### src/rtl/noise_est_pkg.sv
// noise_est_pkg: shared types and constants for the noise-estimation control FSM.
package noise_est_pkg;

  localparam int TOTAL_SAMPLES_DEF = 16;
  localparam int BLK_CNT_W         = 32;

  typedef enum logic [2:0] {
    IDLE       = 3'd0,
    COLLECT    = 3'd1,
    WAIT_MEAN  = 3'd2,
    VAR_START  = 3'd3,
    VAR_RUN    = 3'd4,
    BLOCK_DONE = 3'd5
  } est_state_e;

endpackage

### src/rtl/noise_estimation_fsm_if.sv
// noise_estimation_fsm_if: handshake bundle between frame timing / datapath and the
// noise-estimation FSM. Status signals exist only when NOISE_EST_STATUS_EN is defined.
interface noise_estimation_fsm_if;
  import noise_est_pkg::*;

  logic                 start_of_frame;
  logic                 mean_ready;
  logic                 variance_ready;
  logic [BLK_CNT_W-1:0] blocks_per_frame;
  logic                 shift_en;
  logic                 noise_mean_en;
  logic                 shift_reg_rst_n;
  logic                 variance_start_of_data;
`ifdef NOISE_EST_STATUS_EN
  logic [BLK_CNT_W-1:0] block_idx;
  logic                 frame_done;

  modport master (
    output start_of_frame, mean_ready, variance_ready, blocks_per_frame,
    input  shift_en, noise_mean_en, shift_reg_rst_n, variance_start_of_data,
    input  block_idx, frame_done
  );

  modport slave (
    input  start_of_frame, mean_ready, variance_ready, blocks_per_frame,
    output shift_en, noise_mean_en, shift_reg_rst_n, variance_start_of_data,
    output block_idx, frame_done
  );
`else
  modport master (
    output start_of_frame, mean_ready, variance_ready, blocks_per_frame,
    input  shift_en, noise_mean_en, shift_reg_rst_n, variance_start_of_data
  );

  modport slave (
    input  start_of_frame, mean_ready, variance_ready, blocks_per_frame,
    output shift_en, noise_mean_en, shift_reg_rst_n, variance_start_of_data
  );
`endif

endinterface

### src/rtl/noise_est_counter.sv
// noise_est_counter: generic up-counter with synchronous clear (priority over enable),
// enable, and a terminal-count flag against a run-time terminal value.
module noise_est_counter
  import noise_est_pkg::*;
#(
  parameter int W = BLK_CNT_W
) (
  input  logic         clk,
  input  logic         rst,
  input  logic         clr_i,
  input  logic         en_i,
  input  logic [W-1:0] term_i,
  output logic [W-1:0] cnt_o,
  output logic [W-1:0] nxt_o,
  output logic         tc_o
);

  logic [W-1:0] cnt_q;
  logic [W-1:0] cnt_d;

  // Next count: clear wins over increment.
  always_comb begin
    cnt_d = cnt_q;
    if (clr_i) begin
      cnt_d = '0;
    end else if (en_i) begin
      cnt_d = cnt_q + W'(1);
    end
  end

  // Count register.
  always_ff @(posedge clk or posedge rst) begin
    if (rst) begin
      cnt_q <= '0;
    end else begin
      cnt_q <= cnt_d;
    end
  end

  assign cnt_o = cnt_q;
  assign nxt_o = cnt_d;
  assign tc_o  = (cnt_q == term_i);

endmodule

### src/rtl/noise_estimation_fsm.sv
// noise_estimation_fsm: sequences sample collection, mean, variance replay and block
// counting for the per-block noise estimator. Outputs are registered and equal the
// Moore decode of the state/counters they accompany.
// Optional: define NOISE_EST_STATUS_EN to add block_idx and frame_done outputs.
module noise_estimation_fsm
  import noise_est_pkg::*;
#(
  parameter int DATA_WIDTH    = 8,
  parameter int TOTAL_SAMPLES = TOTAL_SAMPLES_DEF
) (
  input  logic                  clk,
  input  logic                  rst,
  noise_estimation_fsm_if.slave ctl_if
);

  localparam int              SAMP_W    = $clog2(TOTAL_SAMPLES + 1);
  localparam logic [SAMP_W-1:0] SAMP_LAST = SAMP_W'(TOTAL_SAMPLES - 1);
  // Sample width only matters to the datapath; kept here so both sides share one value.
  localparam int              unused_data_width = DATA_WIDTH;

  est_state_e           state_q, state_d;
  logic                 samp_clr, samp_en, blk_clr, blk_en, tgt_load;
  logic [SAMP_W-1:0]    samp_cnt, samp_nxt;
  logic                 samp_tc;
  logic [BLK_CNT_W-1:0] blk_cnt, blk_nxt;
  logic                 blk_last;
  logic [BLK_CNT_W-1:0] blk_target_q;
  logic                 shift_en_q, mean_en_q, sr_rst_n_q, var_sod_q;
  logic                 unused_blk;

  noise_est_counter #(.W(SAMP_W)) u_samp_cnt (
    .clk    (clk),
    .rst    (rst),
    .clr_i  (samp_clr),
    .en_i   (samp_en),
    .term_i (SAMP_LAST),
    .cnt_o  (samp_cnt),
    .nxt_o  (samp_nxt),
    .tc_o   (samp_tc)
  );

  // blk_last is high while the current block is the final one of the frame.
  noise_est_counter #(.W(BLK_CNT_W)) u_blk_cnt (
    .clk    (clk),
    .rst    (rst),
    .clr_i  (blk_clr),
    .en_i   (blk_en),
    .term_i (blk_target_q - BLK_CNT_W'(1)),
    .cnt_o  (blk_cnt),
    .nxt_o  (blk_nxt),
    .tc_o   (blk_last)
  );

  assign unused_blk = ^{blk_nxt, blk_cnt};

  // Next-state and counter control; inputs outside their accepting state are ignored.
  always_comb begin
    state_d  = state_q;
    samp_clr = 1'b0;
    samp_en  = 1'b0;
    blk_clr  = 1'b0;
    blk_en   = 1'b0;
    tgt_load = 1'b0;
    case (state_q)
      IDLE: begin
        if (ctl_if.start_of_frame) begin
          state_d  = COLLECT;
          samp_clr = 1'b1;
          blk_clr  = 1'b1;
          tgt_load = 1'b1;
        end
      end
      COLLECT: begin
        if (samp_tc) begin
          state_d  = WAIT_MEAN;
          samp_clr = 1'b1;
        end else begin
          samp_en = 1'b1;
        end
      end
      WAIT_MEAN: begin
        if (ctl_if.mean_ready) state_d = VAR_START;
      end
      VAR_START: begin
        state_d = ctl_if.variance_ready ? BLOCK_DONE : VAR_RUN;
      end
      VAR_RUN: begin
        // Replay continues until the whole block has been shifted out once more.
        samp_en = (samp_cnt < SAMP_LAST);
        if (ctl_if.variance_ready) state_d = BLOCK_DONE;
      end
      BLOCK_DONE: begin
        samp_clr = 1'b1;
        blk_en   = 1'b1;
        if (!blk_last) begin
          state_d = COLLECT;
        end else if (ctl_if.start_of_frame) begin
          // Back-to-back frame: restart directly without an IDLE cycle.
          state_d  = COLLECT;
          blk_clr  = 1'b1;
          tgt_load = 1'b1;
        end else begin
          state_d = IDLE;
        end
      end
      default: state_d = IDLE;
    endcase
  end

`ifdef NOISE_EST_STATUS_EN
  logic frame_done_q;
`endif

  // State, frame target and registered outputs decoded from the upcoming state.
  always_ff @(posedge clk or posedge rst) begin
    if (rst) begin
      state_q      <= IDLE;
      blk_target_q <= BLK_CNT_W'(1);
      shift_en_q   <= 1'b0;
      mean_en_q    <= 1'b0;
      sr_rst_n_q   <= 1'b1;
      var_sod_q    <= 1'b0;
`ifdef NOISE_EST_STATUS_EN
      frame_done_q <= 1'b0;
`endif
    end else begin
      state_q <= state_d;
      if (tgt_load) begin
        blk_target_q <= (ctl_if.blocks_per_frame == '0) ? BLK_CNT_W'(1)
                                                         : ctl_if.blocks_per_frame;
      end
      shift_en_q <= (state_d == COLLECT) || (state_d == VAR_START) ||
                    ((state_d == VAR_RUN) && (samp_nxt < SAMP_LAST));
      mean_en_q  <= (state_d == COLLECT);
      sr_rst_n_q <= (state_d != BLOCK_DONE);
      var_sod_q  <= (state_d == VAR_START);
`ifdef NOISE_EST_STATUS_EN
      frame_done_q <= (state_d == BLOCK_DONE) && blk_last;
`endif
    end
  end

  assign ctl_if.shift_en               = shift_en_q;
  assign ctl_if.noise_mean_en          = mean_en_q;
  assign ctl_if.shift_reg_rst_n        = sr_rst_n_q;
  assign ctl_if.variance_start_of_data = var_sod_q;
`ifdef NOISE_EST_STATUS_EN
  assign ctl_if.block_idx  = blk_cnt;
  assign ctl_if.frame_done = frame_done_q;
`endif

endmodule

### src/flat_wrapper.sv
// flat-port wrapper written by rule: the top's interface ports become plain ports
module noise_estimation_fsm_flat import noise_est_pkg::*;
#(
  parameter int DATA_WIDTH    = 8,
  parameter int TOTAL_SAMPLES = TOTAL_SAMPLES_DEF
)
  (clk, rst, ctl_if_start_of_frame, ctl_if_mean_ready, ctl_if_variance_ready, ctl_if_blocks_per_frame, ctl_if_shift_en, ctl_if_noise_mean_en, ctl_if_shift_reg_rst_n, ctl_if_variance_start_of_data);
  noise_estimation_fsm_if ctl_if_i ();
  input  logic clk;
  input  logic rst;
  input wire logic [$bits(ctl_if_i.start_of_frame)-1:0] ctl_if_start_of_frame;
  input wire logic [$bits(ctl_if_i.mean_ready)-1:0] ctl_if_mean_ready;
  input wire logic [$bits(ctl_if_i.variance_ready)-1:0] ctl_if_variance_ready;
  input wire logic [$bits(ctl_if_i.blocks_per_frame)-1:0] ctl_if_blocks_per_frame;
  output wire logic [$bits(ctl_if_i.shift_en)-1:0] ctl_if_shift_en;
  output wire logic [$bits(ctl_if_i.noise_mean_en)-1:0] ctl_if_noise_mean_en;
  output wire logic [$bits(ctl_if_i.shift_reg_rst_n)-1:0] ctl_if_shift_reg_rst_n;
  output wire logic [$bits(ctl_if_i.variance_start_of_data)-1:0] ctl_if_variance_start_of_data;
  assign ctl_if_i.start_of_frame = ctl_if_start_of_frame;
  assign ctl_if_i.mean_ready = ctl_if_mean_ready;
  assign ctl_if_i.variance_ready = ctl_if_variance_ready;
  assign ctl_if_i.blocks_per_frame = ctl_if_blocks_per_frame;
  assign ctl_if_shift_en = ctl_if_i.shift_en;
  assign ctl_if_noise_mean_en = ctl_if_i.noise_mean_en;
  assign ctl_if_shift_reg_rst_n = ctl_if_i.shift_reg_rst_n;
  assign ctl_if_variance_start_of_data = ctl_if_i.variance_start_of_data;
  noise_estimation_fsm #(.DATA_WIDTH(DATA_WIDTH), .TOTAL_SAMPLES(TOTAL_SAMPLES)) u_core (.clk(clk), .rst(rst), .ctl_if(ctl_if_i));
endmodule
### config.mk
export PLATFORM = ihp-sg13g2
export DESIGN_NAME = noise_estimation_fsm_flat
export DESIGN_NICKNAME = d
export VERILOG_FILES = /design/src/rtl/noise_est_pkg.sv /design/src/rtl/noise_estimation_fsm_if.sv /design/src/rtl/noise_est_counter.sv /design/src/rtl/noise_estimation_fsm.sv /design/src/flat_wrapper.sv
export SDC_FILE = /design/constraint.sdc
export NUM_CORES = 1
export LEC_CHECK = 0
export CAP_MARGIN = 20
export CORE_ASPECT_RATIO = 0.5
export CORE_UTILIZATION = 45
export CTS_CLUSTER_SIZE = 4
export DETAILED_ROUTE_END_ITERATION = 8
export DONT_BUFFER_PORTS = 1
export SLEW_MARGIN = 30
export SYNTH_ARGS = -nofsm -noshare
export SYNTH_HDL_FRONTEND = slang
export SYNTH_SLANG_ARGS = --single-unit
### constraint.sdc
create_clock -name clk -period 2.2 [get_ports clk]
set_input_delay 0.44 -clock clk [delete_from_list [all_inputs] [get_ports clk]]
set_output_delay 0.44 -clock clk [all_outputs]
set_load 0.01 [all_outputs]
==> results of run 1 <==
[metal layers]
metal   vias up  part of all wire (%)  global-route usage [%]  wire (µm)
Metal2     2824                    48                    22.3      11900
Metal3      279                    47                    15.9      11600
Metal5        -                  0.21                       0         52
Metal1     2928                     -                       -          -
Metal4       12                   5.3                   0.177       1310
[worst max path at each step]
stage                                      endpoint  slack [ns]  depth (start not counted)                    from
after floorplan           u_core.u_blk_cnt.cnt_o[7]        0.21                         13  u_core.blk_target_q[0]
after global placement       u_core.ctl_if.shift_en      -0.004                         11  u_core.blk_target_q[5]
after detailed placement    u_core.blk_target_q[24]       -0.04                         12  u_core.blk_target_q[5]
after CTS                   u_core.blk_target_q[26]        0.02                         13  u_core.blk_target_q[5]
after global routing        u_core.blk_target_q[24]       -0.02                         13  u_core.blk_target_q[5]
final                       u_core.blk_target_q[26]        0.05                         13  u_core.blk_target_q[5]
[registers in the layout (all words and copies together), names as in the netlist]
name	flops
u_core.blk_target_q	32
u_core.ctl_if.noise_mean_en	1
u_core.ctl_if.shift_en	1
u_core.ctl_if.shift_reg_rst_n	1
u_core.ctl_if.variance_start_of_data	1
u_core.state_q	3
u_core.u_blk_cnt.cnt_o	32
u_core.u_samp_cnt.cnt_o	5
[per-stage QoR]
stage | power (mW) | util, %
after global routing | 4.62 | 51.5
final | 4.43 | 51.5
after floorplan | 2.65 | -
after CTS | 4.43 | 50.7
after detailed placement | 2.84 | 47.3
after global placement | 2.82 | 47.3
[cell usage after synthesis]
library cell  number
xnor2_1           32
and4_1            10
a221oi_1          37
nor3_2             3
and2_1            18
buf_1             57
buf_8              4
nand2_2            1
nor3_1            56
nor2_1            54
o21ai_1           47
buf_2             10
a21o_1             7
nor4_2             5
or4_1              4
nand3_1           58
nand3b_1           2
a22oi_1            3
inv_1             47
buf_4              4
and3_1             6
nand2b_1          11
nor4_1            26
nand4_1           52
mux2_1             5
dfrbpq_1          76
or2_1              5
or3_1              4
xor2_1            24
nor2b_1           10
nor2_2             1
nand2_1           21
a21oi_1           46
[final cells by class]
cell class	instances	share of cell area, %
Clock buffer	17	6.41
Clock inverter	4	0.186
Inverter	47	2.19
Multi-Input combinational cell	548	49.7
Sequential cell	76	31.9
Timing Repair Buffer	136	9.62
[what timing repair did]
item	CTS	global route
hold buffers	0	0
setup buffers	0	11
pin swaps	0	13
endpoints found under the setup margin	41	65
resized for setup	1	17
[cell families after synthesis]
group / Yosys count / share of synthesized area, %
and+or+nand+nor: 347 / 32.3
muxes: 5 / 0.872
xor gates and xnor gates: 56 / 7.81
AOI/OAI and AO/OA: 140 / 14.4
DFF: 76 / 35.8
buffers and inverters: 122 / 8.77
[where the power goes]
part           switching (mW)  internal [mW]
clock                   0.485           1.09
sequential              0.104           1.99
combinational           0.465          0.291
[cell usage in the layout, fill, tap and decap left out, types with 6 or more instances in the layout]
cell / count
buf_16: 16
nand2_1: 21
a221oi_1: 37
and3_1: 6
nor2_1: 54
and4_1: 9
nand3_1: 58
nand2b_1: 11
buf_4: 7
buf_1: 105
nand4_1: 52
xor2_1: 24
inv_1: 51
a21oi_1: 46
xnor2_1: 32
nor4_2: 8
and2_1: 18
nor3_1: 54
a21o_1: 7
nor4_1: 23
nor2b_1: 10
dfrbpq_1: 75
o21ai_1: 47
buf_2: 21
==> flow_summary.yaml, run 1 <==
run_status:
  status: "finished with violations"
  violations: "fanout limit"
cts:
  htreeDepth: 4
  cts_made_buffers: 17
  insertion_delay_ns: 0.30
  cts.clk_slew.worst_paths_ns: 0.03
  clk_path_buf_depth: 2
  cts_tree: "done"
  cts.sinks: 76
  cts_root_buffer: "buf_8"
final_layout:
  fin_area_um2: 11700
  instances_no_fill: 828
  multiInputGateArea_um2: 5820
  drive_gt1_share_pct: 7.85
  seqCellArea_um2: 3720
  antennaDiodeCount: 0
  syn_to_final_growth_pct: 12.4
  nets: 863
  num-fill-cells: 1316
drt:
  vias_per_cell: 7.30
  wl_mm: 24.9
  ant_nets: 0
  wl_per_cell_um: 30.0
  drt_iter0_markers: 513
  via_count: 6043
  drc: 0
  dr.pass1.iters: 7
placement:
  gp_congestion: 0.474
  dp.cells: 796
  portBuffers: 0
  place_area_um2: 10700
  place_hpwl_mm: 19.0
  post-place-ws_ns: -0.0417
critical_path:
  crit_family: "simple AND/OR/NAND/NOR gates"
  crit_top_cell: "nand3_1"
  cp_max_fo: 8
  critPathRequiredTime_ns: 2.37
  endpoint_kind: "flip-flop"
  max_stage_delay_ns: 0.28
  rrSetupSlack_ns: 0.05
  r2r_end: "u_core.blk_target_q[26]"
  r2r_start: "u_core.blk_target_q[5]"
  crit_slowest_cell: "or4_1"
  crit_type: "reg -> reg"
  r2r_cells: 13
  path_buf_inv: 5
  start_kind: "flip-flop"
  worstPathArrival_ns: 2.32
  path_cells: "nor4_2 > buf_2 > nand3_1 > buf_1 > nor3_1 > xnor2_1 > nand3_1 > or4_1 > buf_8 > buf_1 > buf_8 > o21ai_1 > nand3_1"
sta:
  drv_fanout: 1
  timing.fmax_mhz: 465
  hold_viol: 0
  report.final.slew_viol_count: 0
  setup_tns_ns: 0
  setup_viol: 0
  max_slew.worst_pin.slew_ns: 0.371
  finalWorstSetupSlack_ns: 0.0509
  clock_skew_ns: 0.00884
  slew-limit-headroom_pct: 85.2
  timing.final.crit_period_ns: 2.15
  finalCritPeriodShare_pct: 97.7
  fin_hold_ws_ns: 0.243
floorplanning:
  die_area_um2: 35600
  fp-row-count: 28
  pin_count: 41
  start_util_pct: 45.8
  die_h_um: 143
  die_x_um: 250
  well_tap_count: 0
  coreArea_um2: 22700
global_route:
  grt.overflow.total: 0
  grt_pass1_vias: 5858
  track_usage_pct: 9.41
  grt_pass1_wl_mm: 38.8
  grt_max_degree: 17
  grt_antenna_before_repair: 0
synth:
  syn_area_per_cell_um2: 13.9
  seq_area_frac_synth_pct: 35.8
  yosys_warnings: 1
  synth_cell_types: 33
  synthTopCellsByArea: "dfrbpq_1, nand4_1, a221oi_1, nand3_1, nor3_1"
  ys_seq_elements: 76
  syn_area_um2: 10400
  yosys.area.top_type: "dfrbpq_1"
  syn_inst: 746
  yosys.area.top_type_share_pct: 35.8
  syn-num-nets: 783
min_path:
  min_path_type: "in -> reg"
  min-delay-start: "ctl_if_variance_ready"
  holdPathStages: 1
  hold_end: "u_core.ctl_if.shift_reg_rst_n"
power:
  power.density_nw_per_um2: 379
  p_leak_nw: 745
  peakVddDrop_mv: 6.81
run:
  max-cap-violations: 0
Note: power is estimated with default switching activity, not from simulation.
==> run 2: changes to the inputs <==
--- a/config.mk
+++ b/config.mk
@@ -14,4 +14,5 @@
 export SLEW_MARGIN = 30
 export SYNTH_ARGS = -nofsm -noshare
 export SYNTH_HDL_FRONTEND = slang
+export SYNTH_HIERARCHICAL = 1
 export SYNTH_SLANG_ARGS = --single-unit
==> flow_summary.yaml, run 2 <==
synth:
  synth_simple_gate_area_share_pct: 23.1
  synthFlopType: "dfrbpq_1"
  synthMuxAreaShare_pct: 10.1
  synth_xor_area_share_pct: 14.2
  synth_compound_area_share_pct: 3.27
  synth_cell_types: 33
  yosys_warnings: 6
  synthTopCellsByArea: "dfrbpq_1, xor2_1, mux2_1, nor2_1, nor4_1"
  seq_area_frac_synth_pct: 46.0
  synth.most_common_cell: "dfrbpq_1"
  syn_inst: 461
  ys_seq_elements: 76
  syn_area_um2: 8100
  yosys.area.top_type_share_pct: 46.0
  synth_comb_area_leader: "simple AND/OR/NAND/NOR gates"
  synth_common_cells: "dfrbpq_1, xor2_1, mux2_1, nor2_1, nor4_1"
  yosys.area.top_type: "dfrbpq_1"
  syn_area_per_cell_um2: 17.6
drt:
  wl_mm: 16.2
  via_count: 3658
  wl_per_cell_um: 28.4
  drc: 0
  vias_per_cell: 6.41
  drt_iter0_markers: 246
  wl_metal4_um: 532
  ant_nets: 0
  dr.pass1.iters: 4
  routedLengthmetal2_mm: 8.16
  dr_wl_metal3_mm: 7.50
  top_layer_used: "Metal4"
final_layout:
  multiInputGateArea_um2: 4370
  drive_gt1_share_pct: 18.0
  seqCellArea_um2: 3730
  syn_to_final_growth_pct: 27.2
  num-fill-cells: 854
  final_common_cell: "buf_1"
  antennaDiodeCount: 0
  final_cell_mix: "buf_1, dfrbpq_1, xor2_1"
  nets: 596
placement:
  post-place-ws_ns: -0.299
  place_hpwl_mm: 12.4
  gp_congestion: 0.492
  portBuffers: 0
floorplanning:
  coreArea_um2: 17200
  well_tap_count: 0
  die_x_um: 225
  fp-row-count: 24
  start_util_pct: 47.2
  die_area_um2: 29200
  pin_count: 41
  die_h_um: 130
sta:
  report.final.slew_viol_count: 0
  slew-limit-headroom_pct: 85.1
  max_slew.worst_pin.slew_ns: 0.373
  fin_hold_ws_ns: 0.233
  clock_skew_ns: 0.00881
  rsz0062_at_grt: "true"
  drv_fanout: 1
  timing.final.crit_period_ns: 2.47
  finalWorstSetupSlack_ns: -0.274
  finalCritPeriodShare_pct: 112
  setup_viol: 67
  hold_viol: 0
  timing.fmax_mhz: 404
critical_path:
  start_kind: "flip-flop"
  cp_max_fo: 8
  crit_type: "reg -> reg"
  endpoint_kind: "flip-flop"
  critPathRequiredTime_ns: 2.37
  worstPathArrival_ns: 2.65
  crit_family: "simple AND/OR/NAND/NOR gates"
  path_cells: "or2_2 > nor4_1 > buf_2 > nand4_1 > buf_4 > buf_1 > nor3_2 > xor2_1 > xor2_1 > nor4_2 > buf_2 > nand4_1 > nor2_1 > nand3_1 > o21ai_1 > and2_2 > buf_8 > buf_16 > mux2_1"
  path_buf_inv: 6
  crit_slowest_cell: "dfrbpq_1"
  max_stage_delay_ns: 0.17
power:
  power_frac_comb_pct: 28.8
  p_sw_mw: 1.44
  total_power_mw: 5.85
  power.density_nw_per_um2: 568
  p_int_mw: 4.41
  pwr-share-seq_pct: 43.4
  clkPwrFrac_pct: 27.8
  swShare_pct: 24.6
  p_leak_nw: 509
  peakVddDrop_mv: 5.41
global_route:
  grt.overflow.total: 0
  grt_pass1_vias: 3712
  track_usage_pct: 7.56
  grt_max_degree: 17
  grt_antenna_before_repair: 0
  grt_pass1_wl_mm: 25.2
cts:
  cts.sinks: 76
  cts.clk_slew.worst_paths_ns: 0.03
  htreeDepth: 4
  cts_tree: "done"
  cts_root_buffer: "buf_8"
  insertion_delay_ns: 0.30
  clk_path_buf_depth: 2
  cts_made_buffers: 17
min_path:
  min_path_type: "in -> reg"
run:
  max-cap-violations: 0
run_status:
  violations: "fanout limit, setup timing"
  status: "finished with violations"
==> run 2: what timing repair did <==
| action | CTS | global route |
|---|---|---|
| setup buffers | 16 | 6 |
| pin swaps | 20 | 8 |
| gates resized for setup | 61 | 8 |
| hold buffers | 0 | 0 |
| setup endpoints to repair | 67 | 67 |
| endpoints found under the hold margin | 0 | 0 |
==> run 2: per-layer routing <==
| layer | up-vias | track usage, % |
|---|---|---|
| Metal3 | 105 | 13.0 |
| Metal5 | - | 0 |
| Metal4 | 0 | 0.151 |
| Metal1 | 1883 | - |
| Metal2 | 1670 | 17.6 |
==> run 2: stage by stage <==
step                      setup TNS, ns  instance area [µm²]  cells  utilization [%]
final                            -16.02                10300    571             60.0
after global routing             -26.31                10300    571             60.0
after CTS                        -12.53                10200    567             59.4
after detailed placement         -15.19                 8800    528             51.3
after global placement           -13.19                 8800    528             51.3
after floorplan                   -2.81                 8410    464                -
==> run 2: layout make-up <==
cell class | count | area share, %
Multi-Input combinational cell | 348 | 42.5
Sequential cell | 76 | 36.2
Timing Repair Buffer | 96 | 12.0
Clock buffer | 27 | 7.98
Inverter | 15 | 0.793
Tie cell | 5 | 0.352
Clock inverter | 4 | 0.211
==> run 2: final timing paths <==
check | slack (ns) | cells after the start | start | end
hold reg to reg | 0.37 | 1 | u_core/blk_target_q[31] | u_core/blk_target_q[31]
min in group asynchronous | 0.32 | 1 | rst | u_core/u_blk_cnt/cnt_o[8]
setup reg to reg | -0.27 | 19 | u_core/blk_target_q[11] | u_core/blk_target_q[23]
hold / removal | 0.23 | 1 | ctl_if_variance_ready | u_core/ctl_if.shift_reg_rst_n
max in group asynchronous | 1.30 | 3 | rst | u_core/u_blk_cnt/cnt_o[23]
setup / recovery | -0.27 | 19 | u_core/blk_target_q[11] | u_core/blk_target_q[23]
==> run 2: worst register-to-register path, delay by kind of cell, from the launching register on <==
| family | cells | stage delay, ns |
|---|---|---|
| and+or+nand+nor | 9 | 1.10 |
| buffers and inverters | 6 | 0.59 |
| xor gates and xnor gates | 2 | 0.26 |
| DFF | 1 | 0.17 |
| muxes | 1 | 0.17 |
| AOI/OAI and AO/OA | 1 | 0.06 |
==> run 2: cells by family after synthesis <==
| kind of cell | after synthesis |
|---|---|
| xor gates and xnor gates | 79 |
| DFF | 76 |
| other | 2 |
| muxes | 45 |
| AOI/OAI and AO/OA | 29 |
| buffers and inverters | 35 |
| and+or+nand+nor | 195 |
==> run 2: power groups by stage <==
| stage | logic [mW] | clock network, mW | registers [mW] |
|---|---|---|---|
| after global routing | 1.82 | 1.70 | 2.57 |
| after detailed placement | 1.40 | 0 | 2.55 |
| after global placement | 1.38 | 0 | 2.54 |
| after floorplan | 0.960 | 0 | 2.59 |
| after CTS | 1.63 | 1.65 | 2.53 |
| final | 1.69 | 1.63 | 2.54 |
==> run 3: changes to the inputs <==
--- a/config.mk
+++ b/config.mk
@@ -8,9 +8,10 @@
 export CAP_MARGIN = 20
 export CORE_ASPECT_RATIO = 0.5
 export CORE_UTILIZATION = 45
-export CTS_CLUSTER_SIZE = 4
+export CTS_CLUSTER_SIZE = 5
 export DETAILED_ROUTE_END_ITERATION = 8
 export DONT_BUFFER_PORTS = 1
+export MAX_ROUTING_LAYER = Metal4
 export SLEW_MARGIN = 30
 export SYNTH_ARGS = -nofsm -noshare
 export SYNTH_HDL_FRONTEND = slang
==> flow_summary.yaml, run 3 (same netlist as run 2, synthesis figures left out) <==
drt:
  drc: 0
  wl_mm: 16.2
  dr.pass1.iters: 4
  ant_nets: 0
  wl_per_cell_um: 28.3
  drt_iter0_markers: 262
  via_count: 3686
  wl_metal4_um: 509
  dr_wl_metal3_mm: 7.52
  routedLengthmetal2_mm: 8.13
  vias_per_cell: 6.46
cts:
  insertion_delay_ns: 0.30
  cts.clk_slew.worst_paths_ns: 0.03
  cts.sinks: 76
  clk_path_buf_depth: 2
  cts_made_buffers: 17
  cts_root_buffer: "buf_8"
  cts_tree: "done"
  htreeDepth: 4
sta:
  finalWorstSetupSlack_ns: -0.283
  report.final.slew_viol_count: 0
  clock_skew_ns: 0.00380
  finalCritPeriodShare_pct: 113
  setup_tns_ns: -16.78
  timing.fmax_mhz: 403
  setup_viol: 67
  hold_viol: 0
  max_slew.worst_pin.slew_ns: 0.365
  drv_fanout: 1
  slew-limit-headroom_pct: 85.5
  rsz0062_at_grt: "true"
  timing.final.crit_period_ns: 2.48
floorplanning:
  die_x_um: 225
  coreArea_um2: 17200
  pin_count: 41
  well_tap_count: 0
  die_area_um2: 29200
  die_h_um: 130
  start_util_pct: 47.2
  fp-row-count: 24
power:
  peakVddDrop_mv: 5.43
  p_leak_nw: 509
  total_power_mw: 5.84
  power.density_nw_per_um2: 567
final_layout:
  num-fill-cells: 853
  final_core_util_pct: 60.0
  drive_gt1_share_pct: 18.2
  syn_to_final_growth_pct: 27.2
  final_cell_mix: "buf_1, dfrbpq_1, xor2_1"
  antennaDiodeCount: 0
  fin_area_um2: 10300
  final_common_cell: "buf_1"
  nets: 596
run_status:
  status: "finished with violations"
  violations: "fanout limit, setup timing"
global_route:
  grt_pass1_vias: 3733
  grt_max_degree: 17
  track_usage_pct: 10.5
  grt.overflow.total: 0
  grt_antenna_before_repair: 0
  grt_pass1_wl_mm: 25.3
placement:
  portBuffers: 0
  place_hpwl_mm: 12.4
  gp_congestion: 0.608
  place_area_um2: 8800
min_path:
  min-delay-start: "ctl_if_variance_ready"
  min_path_type: "in -> reg"
critical_path:
  crit_type: "reg -> reg"
  cp_max_fo: 7
  endpoint_kind: "flip-flop"
  worstPathArrival_ns: 2.66
  r2r_start: "u_core/blk_target_q[6]"
  critPathRequiredTime_ns: 2.38
  worstSetupStartpoint: "u_core/blk_target_q[6]"
  start_kind: "flip-flop"
run:
  max-cap-violations: 0
-- run 3: changes by cell type in the layout (fill, tap and decap cells not counted) --
| cell | previous run | this run |
|---|---|---|
| dfrbpq_1 | 73 | 72 |
| dfrbpq_2 | 3 | 4 |
-- run 3: report_power, final --
| group | internal [mW] | switching [mW] | total (mW) |
|---|---|---|---|
| sequential | 2.37 | 0.164 | 2.54 |
| clock | 1.14 | 0.483 | 1.63 |
| combinational | 0.895 | 0.785 | 1.68 |
| total | 4.41 | 1.43 | 5.84 |
-- run 3: area by class of cell --
type	instances	area [µm²]	share of cell area, %
multi-input cells	348	4370	42.5
inverters	15	81.6	0.793
repair buffers	96	1240	12.0
flip-flops and latches	76	3730	36.2
clock inverters	4	21.8	0.211
clock buffers	27	822	7.98
tie cells	5	36.3	0.352
-- run 3: layer usage --
layer	GRT usage, %	up-vias	part of all wire [%]
Metal4	0.151	0	3.1
Metal1	-	1891	-
Metal2	17.6	1682	50
Metal3	13.0	113	47
Metal5	-	-	0
-- run 3: repair_timing --
item,CTS,global route
resized for setup,61,9
endpoints found under the hold margin,0,0
hold buffers,0,0
setup buffers,16,6
pin swaps,20,8
setup endpoints to repair,67,67
-- run 3: final timing paths --
kind | end | slack (ns) | depth (start not counted)
worst max-delay path | u_core/u_blk_cnt/cnt_o[11] | -0.28 | 19
worst min-delay path | u_core/ctl_if.shift_reg_rst_n | 0.24 | 1
worst max register to register | u_core/u_blk_cnt/cnt_o[11] | -0.28 | 19
worst min register to register | u_core/blk_target_q[31] | 0.36 | 1
max in group asynchronous | u_core/u_blk_cnt/cnt_o[24] | 1.30 | 3
min in group asynchronous | u_core/u_blk_cnt/cnt_o[8] | 0.32 | 1
-- run 3: critical path: stages, from the launching register on --
cell      delay, ns
dfrbpq_1       0.18
nor4_2         0.17
nor2b_2        0.18
nand4_1        0.14
buf_4          0.12
buf_1          0.07
nor3_2         0.10
xor2_1         0.13
xor2_1         0.12
nor4_2         0.17
buf_2          0.11
nand4_1        0.09
nor2_1         0.11
nand3_1        0.10
o21ai_1        0.06
and2_2         0.17
buf_8          0.12
buf_16         0.09
nor2b_1        0.03
mux2_1         0.11
-- run 3: through the flow --
stage	instances	hold slack [ns]	worst slack [ns]
after floorplan	464	0.306	-0.0852
after global placement	528	0.331	-0.267
after detailed placement	528	0.358	-0.299
after CTS	567	0.219	-0.215
after global routing	571	0.210	-0.440
final	571	0.235	-0.283
